**src/rtl/jtag_types_pkg.sv**
```systemverilog
// Shared types and constants for the AHB-Lite debug access point.
//   ap_op_t     : 3-bit debug command opcodes
//   ap_state_t  : access-point FSM states
//   htrans_t    : AHB HTRANS encoding (only IDLE and NONSEQ are used)
//   decode_op() : extracts the opcode from the top bits of a command word
package jtag_types_pkg;

    typedef enum logic [2:0] {
        OpNop     = 3'd0,
        OpSetAddr = 3'd1,
        OpWrite   = 3'd2,
        OpRead    = 3'd3,
        OpReadN   = 3'd4,
        OpSetCsr  = 3'd5,
        OpClrErr  = 3'd6,
        OpRsvd    = 3'd7
    } ap_op_t;

    typedef enum logic [2:0] {
        StIdle,
        StFetch,
        StAddr,
        StData,
        StRsp
    } ap_state_t;

    typedef logic [1:0] htrans_t;

    localparam htrans_t     HTRANS_IDLE   = 2'b00;
    localparam htrans_t     HTRANS_NONSEQ = 2'b10;
    localparam logic [2:0]  HBURST_SINGLE = 3'b000;
    localparam logic [31:0] AP_ERR_WORD   = 32'hDEAD_BEEF;

    function automatic ap_op_t decode_op(input logic [2:0] op_bits);
        return ap_op_t'(op_bits);
    endfunction

endpackage

```
**src/rtl/ahb_ap_master.sv**
```systemverilog
// AHB-Lite master access point. Pops debug commands from a first-word-fall-through
// command FIFO, runs each as a single non-pipelined AHB-Lite transfer and pushes read
// data into a response FIFO. Holds an address register with optional auto-increment
// and supports multi-word reads (READ_N).
//
// Command word: {op[2:0], size[1:0], payload[DATA_W-1:0]}
//
// Ports:
//   CLK, nRST            clock, asynchronous active-low reset
//   rempty, rdata, rinc  command FIFO: empty flag, head word, pop strobe
//   wfull, wdata, winc   response FIFO: full flag, push word, push strobe
//   HADDR..HWDATA        AHB-Lite master outputs (single NONSEQ transfers only)
//   HRDATA,HREADY,HRESP  AHB-Lite slave responses
//   busy                 high whenever the FSM is not idle
//   err                  sticky bus error
//
// Build option: define AHB_AP_ERR_EN to honour HRESP. Without it HRESP is ignored,
// err is tied 0 and CLR_ERR is a no-op.
module ahb_ap_master
    import jtag_types_pkg::*;
#(
    parameter int unsigned ADDR_W = 32,
    parameter int unsigned DATA_W = 32,
    parameter int unsigned CNT_W  = 16,
    parameter int unsigned CMD_W  = DATA_W + 5
) (
    input  logic              CLK,
    input  logic              nRST,
    input  logic              rempty,
    input  logic [CMD_W-1:0]  rdata,
    output logic              rinc,
    input  logic              wfull,
    output logic [DATA_W-1:0] wdata,
    output logic              winc,
    output logic [ADDR_W-1:0] HADDR,
    output logic [1:0]        HTRANS,
    output logic              HWRITE,
    output logic [2:0]        HSIZE,
    output logic [2:0]        HBURST,
    output logic [DATA_W-1:0] HWDATA,
    input  logic [DATA_W-1:0] HRDATA,
    input  logic              HREADY,
    input  logic              HRESP,
    output logic              busy,
    output logic              err
);

    ap_state_t         state_q;
    logic [ADDR_W-1:0] addr_q;
    logic              autoinc_q;
    logic [ADDR_W-1:0] haddr_q;
    htrans_t           htrans_q;
    logic              hwrite_q;
    logic [1:0]        size_q;
    logic [DATA_W-1:0] hwdata_q;
    logic [DATA_W-1:0] rsp_q;
    logic [CNT_W-1:0]  cnt_q;  // beats still to run after the current one

    // Command fields straight off the FIFO head
    ap_op_t            cmd_op;
    logic [1:0]        cmd_size;
    logic [DATA_W-1:0] cmd_payload;
    logic [CNT_W-1:0]  cmd_cnt;
    logic [CNT_W-1:0]  cmd_extra_beats;
    logic [ADDR_W-1:0] addr_step;
    logic              xfer_fault;
    logic              cmd_blocked;

    assign cmd_op      = decode_op(rdata[DATA_W+2 +: 3]);
    assign cmd_size    = rdata[DATA_W +: 2];
    assign cmd_payload = rdata[DATA_W-1:0];
    assign cmd_cnt     = cmd_payload[CNT_W-1:0];
    // A count of zero still runs one beat
    assign cmd_extra_beats = (cmd_cnt == '0) ? '0 : cmd_cnt - CNT_W'(1);
    assign addr_step       = ADDR_W'(1) << size_q;

`ifdef AHB_AP_ERR_EN
    localparam logic [DATA_W-1:0] ErrWord = DATA_W'(AP_ERR_WORD);
    logic err_q;
    // err_q can only be set during this transfer's data phase: no transfer starts
    // while it is set, so it also remembers an HRESP seen in an earlier wait cycle.
    assign xfer_fault  = HRESP | err_q;
    assign cmd_blocked = err_q && (cmd_op != OpClrErr);
    assign err         = err_q;
`else
    logic unused_hresp;
    assign unused_hresp = HRESP;
    assign xfer_fault   = 1'b0;
    assign cmd_blocked  = 1'b0;
    assign err          = 1'b0;
`endif

    // Strobes decode the state register; winc must also see wfull this cycle so it
    // can never push into a full FIFO.
    assign rinc   = (state_q == StFetch);
    assign winc   = (state_q == StRsp) && !wfull;
    assign busy   = (state_q != StIdle);
    assign wdata  = rsp_q;
    assign HADDR  = haddr_q;
    assign HTRANS = htrans_q;
    assign HWRITE = hwrite_q;
    assign HSIZE  = {1'b0, size_q};
    assign HBURST = HBURST_SINGLE;
    assign HWDATA = hwdata_q;

    always_ff @(posedge CLK or negedge nRST) begin
        if (!nRST) begin
            state_q   <= StIdle;
            addr_q    <= '0;
            autoinc_q <= 1'b0;
            haddr_q   <= '0;
            htrans_q  <= HTRANS_IDLE;
            hwrite_q  <= 1'b0;
            size_q    <= 2'b00;
            hwdata_q  <= '0;
            rsp_q     <= '0;
            cnt_q     <= '0;
`ifdef AHB_AP_ERR_EN
            err_q     <= 1'b0;
`endif
        end else begin
            unique case (state_q)
                StIdle: begin
                    if (!rempty) state_q <= StFetch;
                end

                StFetch: begin
                    state_q <= StIdle;
                    if (!cmd_blocked) begin
                        unique case (cmd_op)
                            OpSetAddr: addr_q    <= ADDR_W'(cmd_payload);
                            OpSetCsr:  autoinc_q <= cmd_payload[0];
                            OpClrErr: begin
`ifdef AHB_AP_ERR_EN
                                err_q <= 1'b0;
`endif
                            end
                            OpWrite, OpRead, OpReadN: begin
                                state_q  <= StAddr;
                                htrans_q <= HTRANS_NONSEQ;
                                haddr_q  <= addr_q;
                                hwrite_q <= (cmd_op == OpWrite);
                                size_q   <= cmd_size;
                                hwdata_q <= cmd_payload;
                                cnt_q    <= (cmd_op == OpReadN) ? cmd_extra_beats : '0;
                            end
                            default: ;  // NOP and reserved opcode: popped only
                        endcase
                    end
                end

                StAddr: begin
                    htrans_q <= HTRANS_IDLE;
                    state_q  <= StData;
                end

                StData: begin
`ifdef AHB_AP_ERR_EN
                    if (HRESP) err_q <= 1'b1;
`endif
                    if (HREADY) begin
                        if (autoinc_q) addr_q <= addr_q + addr_step;
                        if (hwrite_q) begin
                            state_q <= StIdle;
                        end else begin
                            state_q <= StRsp;
`ifdef AHB_AP_ERR_EN
                            rsp_q <= xfer_fault ? ErrWord : HRDATA;
`else
                            rsp_q <= HRDATA;
`endif
                            // A faulted read abandons any remaining beats
                            if (xfer_fault) cnt_q <= '0;
                        end
                    end
                end

                StRsp: begin
                    if (!wfull) begin
                        if (cnt_q != '0) begin
                            cnt_q    <= cnt_q - CNT_W'(1);
                            haddr_q  <= addr_q;
                            htrans_q <= HTRANS_NONSEQ;
                            state_q  <= StAddr;
                        end else begin
                            state_q <= StIdle;
                        end
                    end
                end

                default: state_q <= StIdle;
            endcase
        end
    end

endmodule
```
**config.mk**
```make
export PLATFORM = ihp-sg13g2
export DESIGN_NAME = ahb_ap_master
export DESIGN_NICKNAME = d
export VERILOG_FILES = /design/src/rtl/jtag_types_pkg.sv /design/src/rtl/ahb_ap_master.sv
export SDC_FILE = /design/constraint.sdc
export NUM_CORES = 1
export LEC_CHECK = 0
export BUFFER_PORTS_ARGS = -buffer_cell sg13g2_buf_2
export CORE_AREA = 20 20 181 184
export CTS_CLUSTER_DIAMETER = 120
export DETAILED_ROUTE_END_ITERATION = 8
export DIE_AREA = 0 0 201 204
export HOLD_SLACK_MARGIN = 0.06
export MAX_ROUTING_LAYER = Metal4
export PLACE_DENSITY = 0.82
export SETUP_SLACK_MARGIN = 0.2
export SLEW_MARGIN = 40
export SYNTH_ARGS = -nofsm -noshare
export SYNTH_HDL_FRONTEND = slang
export SYNTH_SLANG_ARGS = --single-unit
```
**constraint.sdc**
```tcl
create_clock -name CLK -period 1.8 [get_ports CLK]
set_clock_uncertainty 0.1 [all_clocks]
set_input_delay 0.09 -clock CLK [delete_from_list [all_inputs] [get_ports CLK]]
set_output_delay 0.09 -clock CLK [all_outputs]
set_load 0.02 [all_outputs]
```
Word-level counts from Yosys, hierarchy flattened

Index checks and enable logic that the tools add are counted.

Flip-flop bits (word level): 153
Bits of input ports: 75
Word-level logic and storage cells: 73

Add/subtract/negate cells: 3
Equality and inequality tests: 16
Shifts and indexed selects: 1
Muxes and demuxes: 25
Bitwise operators: 1
Reductions and logical operators: 17

Operators with widths:

| operator                | number |
|---|---|
| $mux W32                | 6 |
| $pmux W32 S2            | 2 |
| $mux W16                | 5 |
| $add A32 B32 Y32        | 1 |
| $pmux W16 S2            | 1 |
| $shl A1 B2 Y32 const A  | 1 |
| $sub A16 B1 Y16 const B | 2 |
| $logic_not A16 Y1       | 1 |
| $reduce_bool A16 Y1     | 1 |
| $pmux W3 S5             | 1 |
| $eq A3 B2 Y1 const B    | 4 |
| $mux W3                 | 4 |
| $reduce_and A4 Y1       | 3 |
| $mux W2                 | 5 |
| $eq A3 B3 Y1 const B    | 3 |
| $ne A2 B2 Y1 const B    | 4 |
| $eq A3 B1 Y1 const B    | 2 |
| $ne A2 B1 Y1 const B    | 3 |
| $pmux W2 S3             | 1 |
| $reduce_and A3 Y1       | 2 |
| $reduce_bool A3 Y1      | 2 |
| $reduce_and A2 Y1       | 2 |
| $reduce_bool A2 Y1      | 2 |
| $logic_not A3 Y1        | 1 |
| other kinds (4)         | 4 |

Logic depth before layout (Yosys ltp)

Gate-level depths: netlist of run 1.

Depth after elaboration: 5
Gate-level depth with buffers: 10

Worst setup path before layout of run 1

No wires, ideal clock.

Path kind: register -> register
From: register state_q[2]
To: register haddr_q[30], in the netlist HADDR[30]
Library setup time: 119 ps
Arrival time: 1250 ps
Data required time: 1581 ps
Setup slack: 331 ps
Cell stages (with the launch flop): 9
Period minus slack after synthesis: 1469 ps
Cell sequence: dfrbpq_1 > buf_4 > inv_1 > nor4_1 > a22oi_1 > buf_4 > buf_8 > buf_16 > mux2_1

Longest elaborated chain between the ends: 3
Elaborated cells between the ends (all ways): 8
Classes of those cells: eq/ne (5); mux (1); reduce/logical (2)

RTL lines:

| item                                                        | line                 | source |
|---|---|---|
| from (decl)                                                 | ahb_ap_master.sv:48  | `ap_state_t state_q;` |
| from (signal assigned)                                      | ahb_ap_master.sv:108 | `state_q <= StIdle;` |
| from (signal assigned)                                      | ahb_ap_master.sv:124 | `if (!rempty) state_q <= StFetch;` |
| from (signal assigned)                                      | ahb_ap_master.sv:128 | `state_q <= StIdle;` |
| $eq A3 B3 Y1 / $eq A3 B1 Y1 (equally long branches)         | ahb_ap_master.sv:122 | `unique case (state_q)` |
| $ne A2 B1 Y1 (no source line), or another cell as far along | -                    |  |
| $reduce_and A4 Y1 (no source line)                          | -                    |  |
| to (signal assigned)                                        | ahb_ap_master.sv:141 | `haddr_q <= addr_q;` |
| to (signal assigned)                                        | ahb_ap_master.sv:182 | `haddr_q <= addr_q;` |
| to (decl)                                                   | ahb_ap_master.sv:51  | `logic [ADDR_W-1:0] haddr_q;` |

Several ways; a longest one is shown, not always the timed one.
A chain may end at the register's enable or synchronous reset.

Final worst setup path of run 1

From: register cnt_q[10]
To: register cnt_q[15]

Longest elaborated chain between the ends: 4
Elaborated cells between the ends (all ways): 7
Classes of those cells: add/sub (1); eq/ne (1); mux (3); reduce/logical (2)

RTL lines:

| item                   | line                 | source |
|---|---|---|
| from (decl)            | ahb_ap_master.sv:57  | `logic [CNT_W-1:0] cnt_q;` |
| from (signal assigned) | ahb_ap_master.sv:145 | `cnt_q <= (cmd_op == OpReadN) ? cmd_extra_beats : '0;` |
| from (signal assigned) | ahb_ap_master.sv:181 | `cnt_q <= cnt_q - CNT_W'(1);` |
| $sub A16 B1 Y16        | ahb_ap_master.sv:181 |  |
| $mux W16               | ahb_ap_master.sv:180 | `if (cnt_q != '0) begin` |
| $mux W16               | ahb_ap_master.sv:179 | `if (!wfull) begin` |
| $pmux W16 S2           | ahb_ap_master.sv:122 |  |

Several ways; a longest one is shown, not always the timed one. The select of a mux whose other input is x is not followed.

==> flow_metrics.env, run 1 <==
export IMPL_maxCapViolCount=0
export IMPL_wl_mm=33.1
export IMPL_drc=0
export IMPL_hold_viol=0
export IMPL_overflow=0
export IMPL_netlist_area_um2=14000
export IMPL_use_metal3=0.167
export IMPL_powerDensity_nw_per_um2=853
export IMPL_start_util=0.548
export IMPL_critPathKind="reg -> reg"
export IMPL_dr_pass1_iters=5
export IMPL_worstPathMaxFanout=7
export IMPL_drv_fanout=1
export IMPL_synth_seq_cells=152
export IMPL_mostFrequentLayoutCells="196 x buf_2, 149 x dfrbpq_1, 85 x mux2_1"
export IMPL_clk_transition_reported_paths_ps=30
export IMPL_grt_pass1_wl_mm=49.3
export IMPL_final_common_cell="buf_2"
export IMPL_grt_pass1_vias=7001
export IMPL_pin_count=184
export IMPL_wl_metal3_mm=14.7
export IMPL_slew_violations=0
export IMPL_maxSlewHeadroom=0.843
export IMPL_power_uw=15800
export IMPL_gp_routability_congestion=0.661
export IMPL_vias=6954
export IMPL_core_area_um2=25500
export IMPL_cp_arrival_ps=1700
export IMPL_synth_xor_area_share=0.00933
export IMPL_viasPerCell=6.38
export IMPL_synth_comb_area_leader="simple AND/OR/NAND/NOR gates"
export IMPL_finalSetupViolCount=0
export IMPL_fillers=1023
export IMPL_dieArea_um2=41000
export IMPL_die_width_um=201
export IMPL_tightest_slew_ps=394
export IMPL_drt_metal2_wl_mm=16.9
export IMPL_cts_sinks=152
export IMPL_htree_num_levels=5
export IMPL_synthFlopType="dfrbpq_1"
export IMPL_grt_use_total=0.144
export IMPL_rsz0062_at_grt="yes"
export IMPL_dpl_hpwl_mm=23.3
export IMPL_setup_tns_ps=0
export IMPL_diodes=0
export IMPL_numCtsBuffers=49
export IMPL_tap_cells=0
export IMPL_status="finished, violations left"
export IMPL_startpoint_type="register"
export IMPL_finalCriticalPeriod_ps=1550
export IMPL_wl_metal4_mm=1.43
export IMPL_layout_drive_gt1_share=0.255
export IMPL_violations="max-fanout violations"
export IMPL_drt_initial_drc_count=424
export IMPL_portBuffers=176
export IMPL_use_metal4=0.00425
export IMPL_wl_per_cell_um=30.3
export IMPL_nNetsFinal=1159
export IMPL_irDropWorstVdd_mv=28.8
export IMPL_seq_area_frac_synth=0.532
export IMPL_cts_tree="built"
export IMPL_ys_warn_count=1
export IMPL_synth_compound_gate_area_share=0.113
export IMPL_synth_avg_cell_area_um2=19.1
export IMPL_fin_crit_sh=0.861
export IMPL_synth_area_leaders="dfrbpq_1 53%, mux2_1 11%, o21ai_1 5.4%"
export IMPL_hp_class="in -> reg"
export IMPL_ant_nets=0
export IMPL_end_kind="register"
export IMPL_cts_buffer_depth=3
export IMPL_area_growth_synth_to_final_pct=32.4
export IMPL_leakagePower_uw=0.616
export IMPL_cts_root_buf="buf_8"
export IMPL_grt_busiest_layer="Metal2"
export IMPL_yosys_area_share_simple=0.159
export IMPL_yosysTopAreaCellShare=0.532
export IMPL_synth_cells=733
export IMPL_rows=42
export IMPL_clock_latency_ps=370
export IMPL_groute_layer_metal2_usage=0.253
export IMPL_required_ps=1950
export IMPL_grt_max_degree=17
export IMPL_ys_types=37
export IMPL_fmax_ghz=0.645
export IMPL_die_h_um=204
export IMPL_yosysTopAreaCell="dfrbpq_1"
export IMPL_synth_mux_area_frac=0.110
export IMPL_antenna_found_initial=0
## metal layers
metal | vias to the layer above | part of all wire
Metal5 | - | 0
Metal3 | 251 | 0.45
Metal1 | 3456 | -
Metal4 | 0 | 0.043
Metal2 | 3247 | 0.51
## worst max-delay path: stages (launching register included)
cell and delay, ps:
dfrbpq_1 200, or4_1 270, or4_1 230, a22oi_1 140, buf_4 160, buf_1 80
buf_1 120, o21ai_1 100, o21ai_1 40
## layout make-up
| cell class | count | area [um2] | share of cell area |
|---|---|---|---|
| Clock buffer | 49 | 1500 | 0.0812 |
| Multi-Input combinational cell | 481 | 5500 | 0.297 |
| Clock inverter | 8 | 43.5 | 0.00235 |
| Tie cell | 6 | 43.5 | 0.00235 |
| Inverter | 28 | 154 | 0.00832 |
| Sequential cell | 152 | 7450 | 0.402 |
| Timing Repair Buffer | 366 | 3830 | 0.207 |
## synthesized netlist by cell type (all sizes together), types with 4 or more instances
master  count
a21o        9
a21oi      20
a221oi     16
a22oi      27
and2       11
and3        9
and4       11
buf        71
dfrbpq    152
inv        28
mux2       85
nand2      39
nand2b      8
nand3      22
nand3b      7
nand4      12
nor2       55
nor2b       4
nor3       21
nor4       19
o21ai      83
or2         4
or4        10
xnor2       8
## what timing repair did
item                                    4_1_cts  5_1_grt
endpoints found under the setup margin       17       80
gates resized for setup                       5       18
pin swaps                                     2        8
endpoints found under the hold margin       143        0
hold buffers                                 75        0
setup buffers                                 2       16
## flip-flops by register name, indices dropped and copies added (netlist names)
name / count
HWRITE: 1
wdata: 32
HWDATA: 32
autoinc_q: 1
HTRANS: 1
HADDR: 32
size_q: 2
cnt_q: 16
addr_q: 32
state_q: 3
## power breakdown
| group | switching [uW] | internal (uW) |
|---|---|---|
| Combinational | 2440 | 2030 |
| Clock | 1170 | 2650 |
| Sequential | 749 | 6760 |
| Total | 4370 | 11400 |
## logic make-up (layout without fill, tap and decap cells)
family          Yosys count  after routing
compound gates          155            155
xor+xnor                  9              9
buf+inv                  99            451
flops                   152            152
mux                      85             85
other cells               1              6
simple gates            232            232
## per-stage QoR
step / hold slack [ps] / setup slack (ps) / cell area [um2] / instances / util
after floorplan: 85.6 / 331 / 14000 / 738 / -
after global placement: 152 / 199 / 15500 / 940 / 0.608
after detailed placement: 157 / 169 / 15500 / 940 / 0.608
after CTS: 142 / 202 / 18300 / 1074 / 0.718
after global routing: 157 / 173 / 18500 / 1090 / 0.726
final: 167 / 250 / 18500 / 1090 / 0.726
## final timing paths
check / start / endpoint / slack [ps] / depth (start not counted)
hold / removal: rdata[33] / size_q[1] / 170 / 4
max in group asynchronous: nRST / HWDATA[31] / 770 / 5
min in group asynchronous: nRST / addr_q[16] / 380 / 3
hold reg to reg: HADDR[3] / HADDR[3] / 180 / 2
setup reg to reg: cnt_q[10] / cnt_q[15] / 250 / 8
setup / recovery: cnt_q[10] / cnt_q[15] / 250 / 8
Note: power is estimated with default switching activity, not from simulation.
==> run 2, diff against run 1 <==
- CORE_AREA: 20 20 181 184 -> 22 22 183 186
- DIE_AREA: 0 0 201 204 -> 0 0 205 208
==> run 2 against run 1 <==
The run still ends with max-fanout violations unresolved. Die area rose by 4.0%. Flip-flop and latch count did not move. Register-to-register slack got worse by 40 ps. Worst setup slack got worse by 36 ps. Combinational power rose by 0.9%. Total power rose by 0.27%. Hold slack got worse by 8.9 ps. Sequential share of layout area barely moved. Utilization fell by 1.7 points. Wire length rose by 2.9%. Via count fell by 0.96%. Critical endpoint is now cnt_q[12]. Largest cell class unchanged. Highest routed layer unchanged.
==> flow_metrics.env, run 2 (same netlist as run 1, synthesis figures left out) <==
export IMPL_combPwrFrac=0.285
export IMPL_crit_chain="or4_1 -> buf_1 -> nor4_1 -> a22oi_1 -> a221oi_1 -> a21o_1"
export IMPL_dpl_hpwl_mm=23.3
export IMPL_fin_crit_sh=0.881
export IMPL_rsz0062_at_grt="no"
export IMPL_nNetsFinal=1160
export IMPL_p_int_uw=11400
export IMPL_dr_pass1_iters=4
export IMPL_hold_viol=0
export IMPL_critPathKind="reg -> reg"
export IMPL_overflow=0
export IMPL_slowest_delay_ps=300
export IMPL_slew_violations=0
export IMPL_final_util=0.709
export IMPL_sw_frac_of_total=0.279
export IMPL_violations="max-fanout violations"
export IMPL_place_ws_ps=166
export IMPL_crit_slowest_cell="nor4_1"
export IMPL_cts_root_buf="buf_8"
export IMPL_reg2reg_from="cnt_q[0]"
export IMPL_drt_metal2_wl_mm=18.0
export IMPL_ant_nets=0
export IMPL_die_width_um=205
export IMPL_tightest_slew_ps=340
export IMPL_wl_metal4_mm=1.25
export IMPL_setup_tns_ps=0
export IMPL_core_area_um2=26100
export IMPL_grt_pass1_wl_mm=50.1
export IMPL_fmax_ghz=0.631
export IMPL_start_util=0.536
export IMPL_required_ps=1960
export IMPL_numCtsBuffers=49
export IMPL_irDropWorstVdd_mv=8.71
export IMPL_crit_family="simple AND/OR/NAND/NOR gates"
export IMPL_portBuffers=176
export IMPL_leakagePower_uw=0.654
export IMPL_mostFrequentLayoutCells="200 x buf_2, 151 x dfrbpq_1, 85 x mux2_1"
export IMPL_end_kind="register"
export IMPL_r2r_cells=6
export IMPL_drc=0
export IMPL_gp_routability_congestion=0.714
export IMPL_rows=43
export IMPL_wl_per_cell_um=31.2
export IMPL_clkPwrFrac=0.242
export IMPL_drv_fanout=1
export IMPL_seq_power_share=0.473
export IMPL_htree_num_levels=5
export IMPL_rrSetupSlack_ps=210
export IMPL_cts_tree="built"
export IMPL_startpoint_type="register"
export IMPL_dieArea_um2=42600
export IMPL_hp_class="in -> reg"
export IMPL_clock_latency_ps=380
export IMPL_fin_ws_ps=214
export IMPL_clk_transition_reported_paths_ps=30
export IMPL_maxCapViolCount=0
export IMPL_wl_metal3_mm=14.7
export IMPL_critical_path_depth=6
export IMPL_maxSlewHeadroom=0.864
export IMPL_final_common_cell="buf_2"
export IMPL_reg2reg_to="cnt_q[12]"
export IMPL_vias=6887
export IMPL_grt_pass1_vias=6958
export IMPL_status="finished, violations left"
export IMPL_tap_cells=0
export IMPL_worstPathMaxFanout=6
export IMPL_hold_depth=4
export IMPL_grt_use_total=0.145
export IMPL_crit_start="cnt_q[0]"
export IMPL_antenna_found_initial=0
export IMPL_drt_initial_drc_count=458
export IMPL_pin_count=184
export IMPL_critPathBufInv=1
export IMPL_finalSetupViolCount=0
export IMPL_layout_drive_gt1_share=0.258
export IMPL_diodes=0
export IMPL_cts_sinks=152
export IMPL_crit_end="cnt_q[12]"
export IMPL_cts_buffer_depth=3
export IMPL_grt_max_degree=17
export IMPL_finalCriticalPeriod_ps=1590
export IMPL_viasPerCell=6.31
export IMPL_cp_arrival_ps=1740
export IMPL_die_h_um=208
export IMPL_p_sw_uw=4410
export IMPL_area_growth_synth_to_final_pct=32.3
export IMPL_wl_mm=34.0
export IMPL_powerDensity_nw_per_um2=855
-- run 2: area by class of cell --
| type | instances | area (um2) |
|---|---|---|
| fill | 1074 | 7620 |
| sequential | 152 | 7450 |
| multi-input combinational | 481 | 5500 |
| timing repair buffer | 367 | 3820 |
| clock buffer | 49 | 1500 |
| inverter | 28 | 160 |
| clock inverter | 8 | 43.5 |
| tie | 6 | 43.5 |
-- run 2: routing by layer --
metal | GRT usage | vias to the layer above | share of wire
Metal5 | - | - | 0
Metal4 | 0.00191 | 0 | 0.037
Metal1 | - | 3456 | -
Metal3 | 0.159 | 219 | 0.43
Metal2 | 0.268 | 3212 | 0.53
-- run 2: power by group through the flow --
| stage | Sequential (uW) | Combinational [uW] | Clock [uW] |
|---|---|---|---|
| global route | 7620 | 4890 | 4000 |
| finish | 7490 | 4510 | 3830 |
| detailed placement | 7470 | 4220 | 0 |
| floorplan | 7890 | 2240 | 0 |
| CTS | 7450 | 4380 | 3830 |
| global placement | 7420 | 4130 | 0 |
-- run 2: worst min-delay path: stages --
cell,delay [ps]
dlygate4sd3_1,360
buf_2,70
nand2_1,30
o21ai_1,40
-- run 2: worst min path at each step --
stage	end	start	slack (ps)
floorplan	HADDR[0]	nRST	90
global placement	size_q[0]	rdata[32]	150
detailed placement	size_q[1]	rdata[33]	150
CTS	size_q[1]	rdata[33]	140
global route	size_q[1]	rdata[33]	140
finish	size_q[1]	rdata[33]	160
-- run 2: through the flow --
step	hold slack, ps	area, um2	power, uW	cells
floorplan	85.6	14000	10100	738
global route	143	18500	16500	1091
CTS	140	18400	15700	1080
finish	158	18500	15800	1091
global placement	153	15500	11600	945
detailed placement	154	15500	11700	945
-- run 2: repair_timing --
action / in CTS / in global routing
hold endpoints to repair: 128 / 0
hold buffers: 76 / 0
endpoints found under the setup margin: 18 / 92
gates resized for setup: 3 / 25
pin swaps: 3 / 6
setup buffers: 2 / 11
==> run 3, diff against run 2 <==
- CELL_PAD_IN_SITES_DETAIL_PLACEMENT: unset -> 1
- CELL_PAD_IN_SITES_GLOBAL_PLACEMENT: unset -> 2
- CORE_AREA: 22 22 183 186 -> 22 22 218 221
- DIE_AREA: 0 0 205 208 -> 0 0 240 243
==> run 3 against run 2 <==
Sequential share of layout area is 0.071 points lower. Via count is 3.4% lower. The run still ends with max-fanout violations unresolved. First-iteration DRC count is 54% lower. Largest power group unchanged. Utilization is 23 points lower.
==> flow_metrics.env, run 3 (same netlist as run 1, synthesis figures left out) <==
export IMPL_finalSetupViolCount=0
export IMPL_grt_max_degree=17
export IMPL_die_h_um=243
export IMPL_start_util=0.364
export IMPL_critPathKind="reg -> reg"
export IMPL_required_ps=1960
export IMPL_worstPathMaxFanout=7
export IMPL_viasPerCell=6.10
export IMPL_diodes=0
export IMPL_htree_num_levels=5
export IMPL_antenna_found_initial=0
export IMPL_layout_drive_gt1_share=0.262
export IMPL_cp_arrival_ps=1700
export IMPL_mostFrequentLayoutCells="196 x buf_2, 145 x dfrbpq_1, 85 x mux2_1"
export IMPL_finalCriticalPeriod_ps=1540
export IMPL_cts_buffer_depth=3
export IMPL_vias=6654
export IMPL_drv_fanout=1
export IMPL_startpoint_type="register"
export IMPL_tightest_slew_ps=364
export IMPL_area_growth_synth_to_final_pct=32.7
export IMPL_cts_tree="built"
export IMPL_wl_per_cell_um=33.7
export IMPL_irDropWorstVdd_mv=11.1
export IMPL_setup_tns_ps=0
export IMPL_whs_ps=152
export IMPL_grt_use_total=0.117
export IMPL_hold_viol=0
export IMPL_overflow=0
export IMPL_clk_transition_reported_paths_ps=30
export IMPL_grt_pass1_vias=7484
export IMPL_fin_crit_sh=0.856
export IMPL_violations="max-fanout violations"
export IMPL_drt_initial_drc_count=211
export IMPL_gp_routability_congestion=0.736
export IMPL_final_util=0.483
export IMPL_core_area_um2=38500
export IMPL_hp_class="in -> reg"
export IMPL_clock_latency_ps=380
export IMPL_placed_cell_area_um2=15600
export IMPL_maxCapViolCount=0
export IMPL_tap_cells=0
export IMPL_dieArea_um2=58300
export IMPL_end_kind="register"
export IMPL_dpl_hpwl_mm=26.8
export IMPL_design_area_um2=18600
export IMPL_die_width_um=240
export IMPL_dpl_cell_count=944
export IMPL_grt_pass1_wl_mm=56.0
export IMPL_fmax_ghz=0.649
export IMPL_powerDensity_nw_per_um2=853
export IMPL_instances_no_fill=1090
export IMPL_leakagePower_uw=1.31
export IMPL_pin_count=184
export IMPL_cts_root_buf="buf_8"
export IMPL_drc=0
export IMPL_dr_pass1_iters=4
export IMPL_ant_nets=0
export IMPL_rsz0062_at_grt="yes"
export IMPL_rows=52
export IMPL_wl_mm=36.7
export IMPL_cts_sinks=152
export IMPL_portBuffers=176
export IMPL_maxSlewHeadroom=0.855
export IMPL_final_common_cell="buf_2"
export IMPL_slew_violations=0
export IMPL_nNetsFinal=1159
export IMPL_status="finished, violations left"
export IMPL_numCtsBuffers=49
run 3: changes by cell type in the layout (fill, tap and decap cells not counted), sizes merged:
cell and change:
buf -1
run 3: critical path, stage by stage, from the launching register on:
cell,delay [ps]
dfrbpq_2,190
or4_1,250
or4_1,250
a22oi_1,120
buf_2,130
buf_8,90
buf_2,120
a221oi_1,50
a21o_1,120
run 3: power by group:
group          switching, uW  internal, uW
sequential               714          6770
combinational           2520          2030
clock                   1180          2650
total                   4410         11400
run 3: final timing paths:
check / start / endpoint / slack, ps / cells after the start
hold / removal: rdata[33] / size_q[1] / 150 / 4
min in group asynchronous: nRST / HWRITE / 260 / 2
setup reg to reg: cnt_q[3] / cnt_q[12] / 260 / 8
hold reg to reg: HTRANS[1] / HTRANS[1] / 180 / 2
max in group asynchronous: nRST / wdata[30] / 810 / 4
setup / recovery: cnt_q[3] / cnt_q[12] / 260 / 8
run 3: cell type report:
class                      count  area (um2)
timing repair buffer         366        3860
clock buffer                  49        1500
clock inverter                 8        43.5
sequential                   152        7460
inverter                      28         154
tie                            6        43.5
multi-input combinational    481        5520
fill                        2485       19900
run 3: through the flow:
stage	total power [uW]	setup WS [ps]
after detailed placement	11800	131
after global placement	11700	148
final	15900	258
after floorplan	10100	331
after global routing	16700	155
after CTS	15900	210
run 3: timing repair:
action / 4_1_cts / 5_1_grt
gates cloned: 0 / 0
hold buffers: 76 / 0
endpoints found under the hold margin: 125 / 0
pin swaps: 2 / 6
setup buffers: 4 / 9
gates resized for setup: 9 / 27
endpoints found under the setup margin: 27 / 83
run 3: layer usage:
| layer | track usage | routed length, um |
|---|---|---|
| Metal3 | 0.141 | 17400 |
| Metal5 | - | 0 |
| Metal2 | 0.203 | 19000 |
| Metal4 | 0.000304 | 362 |
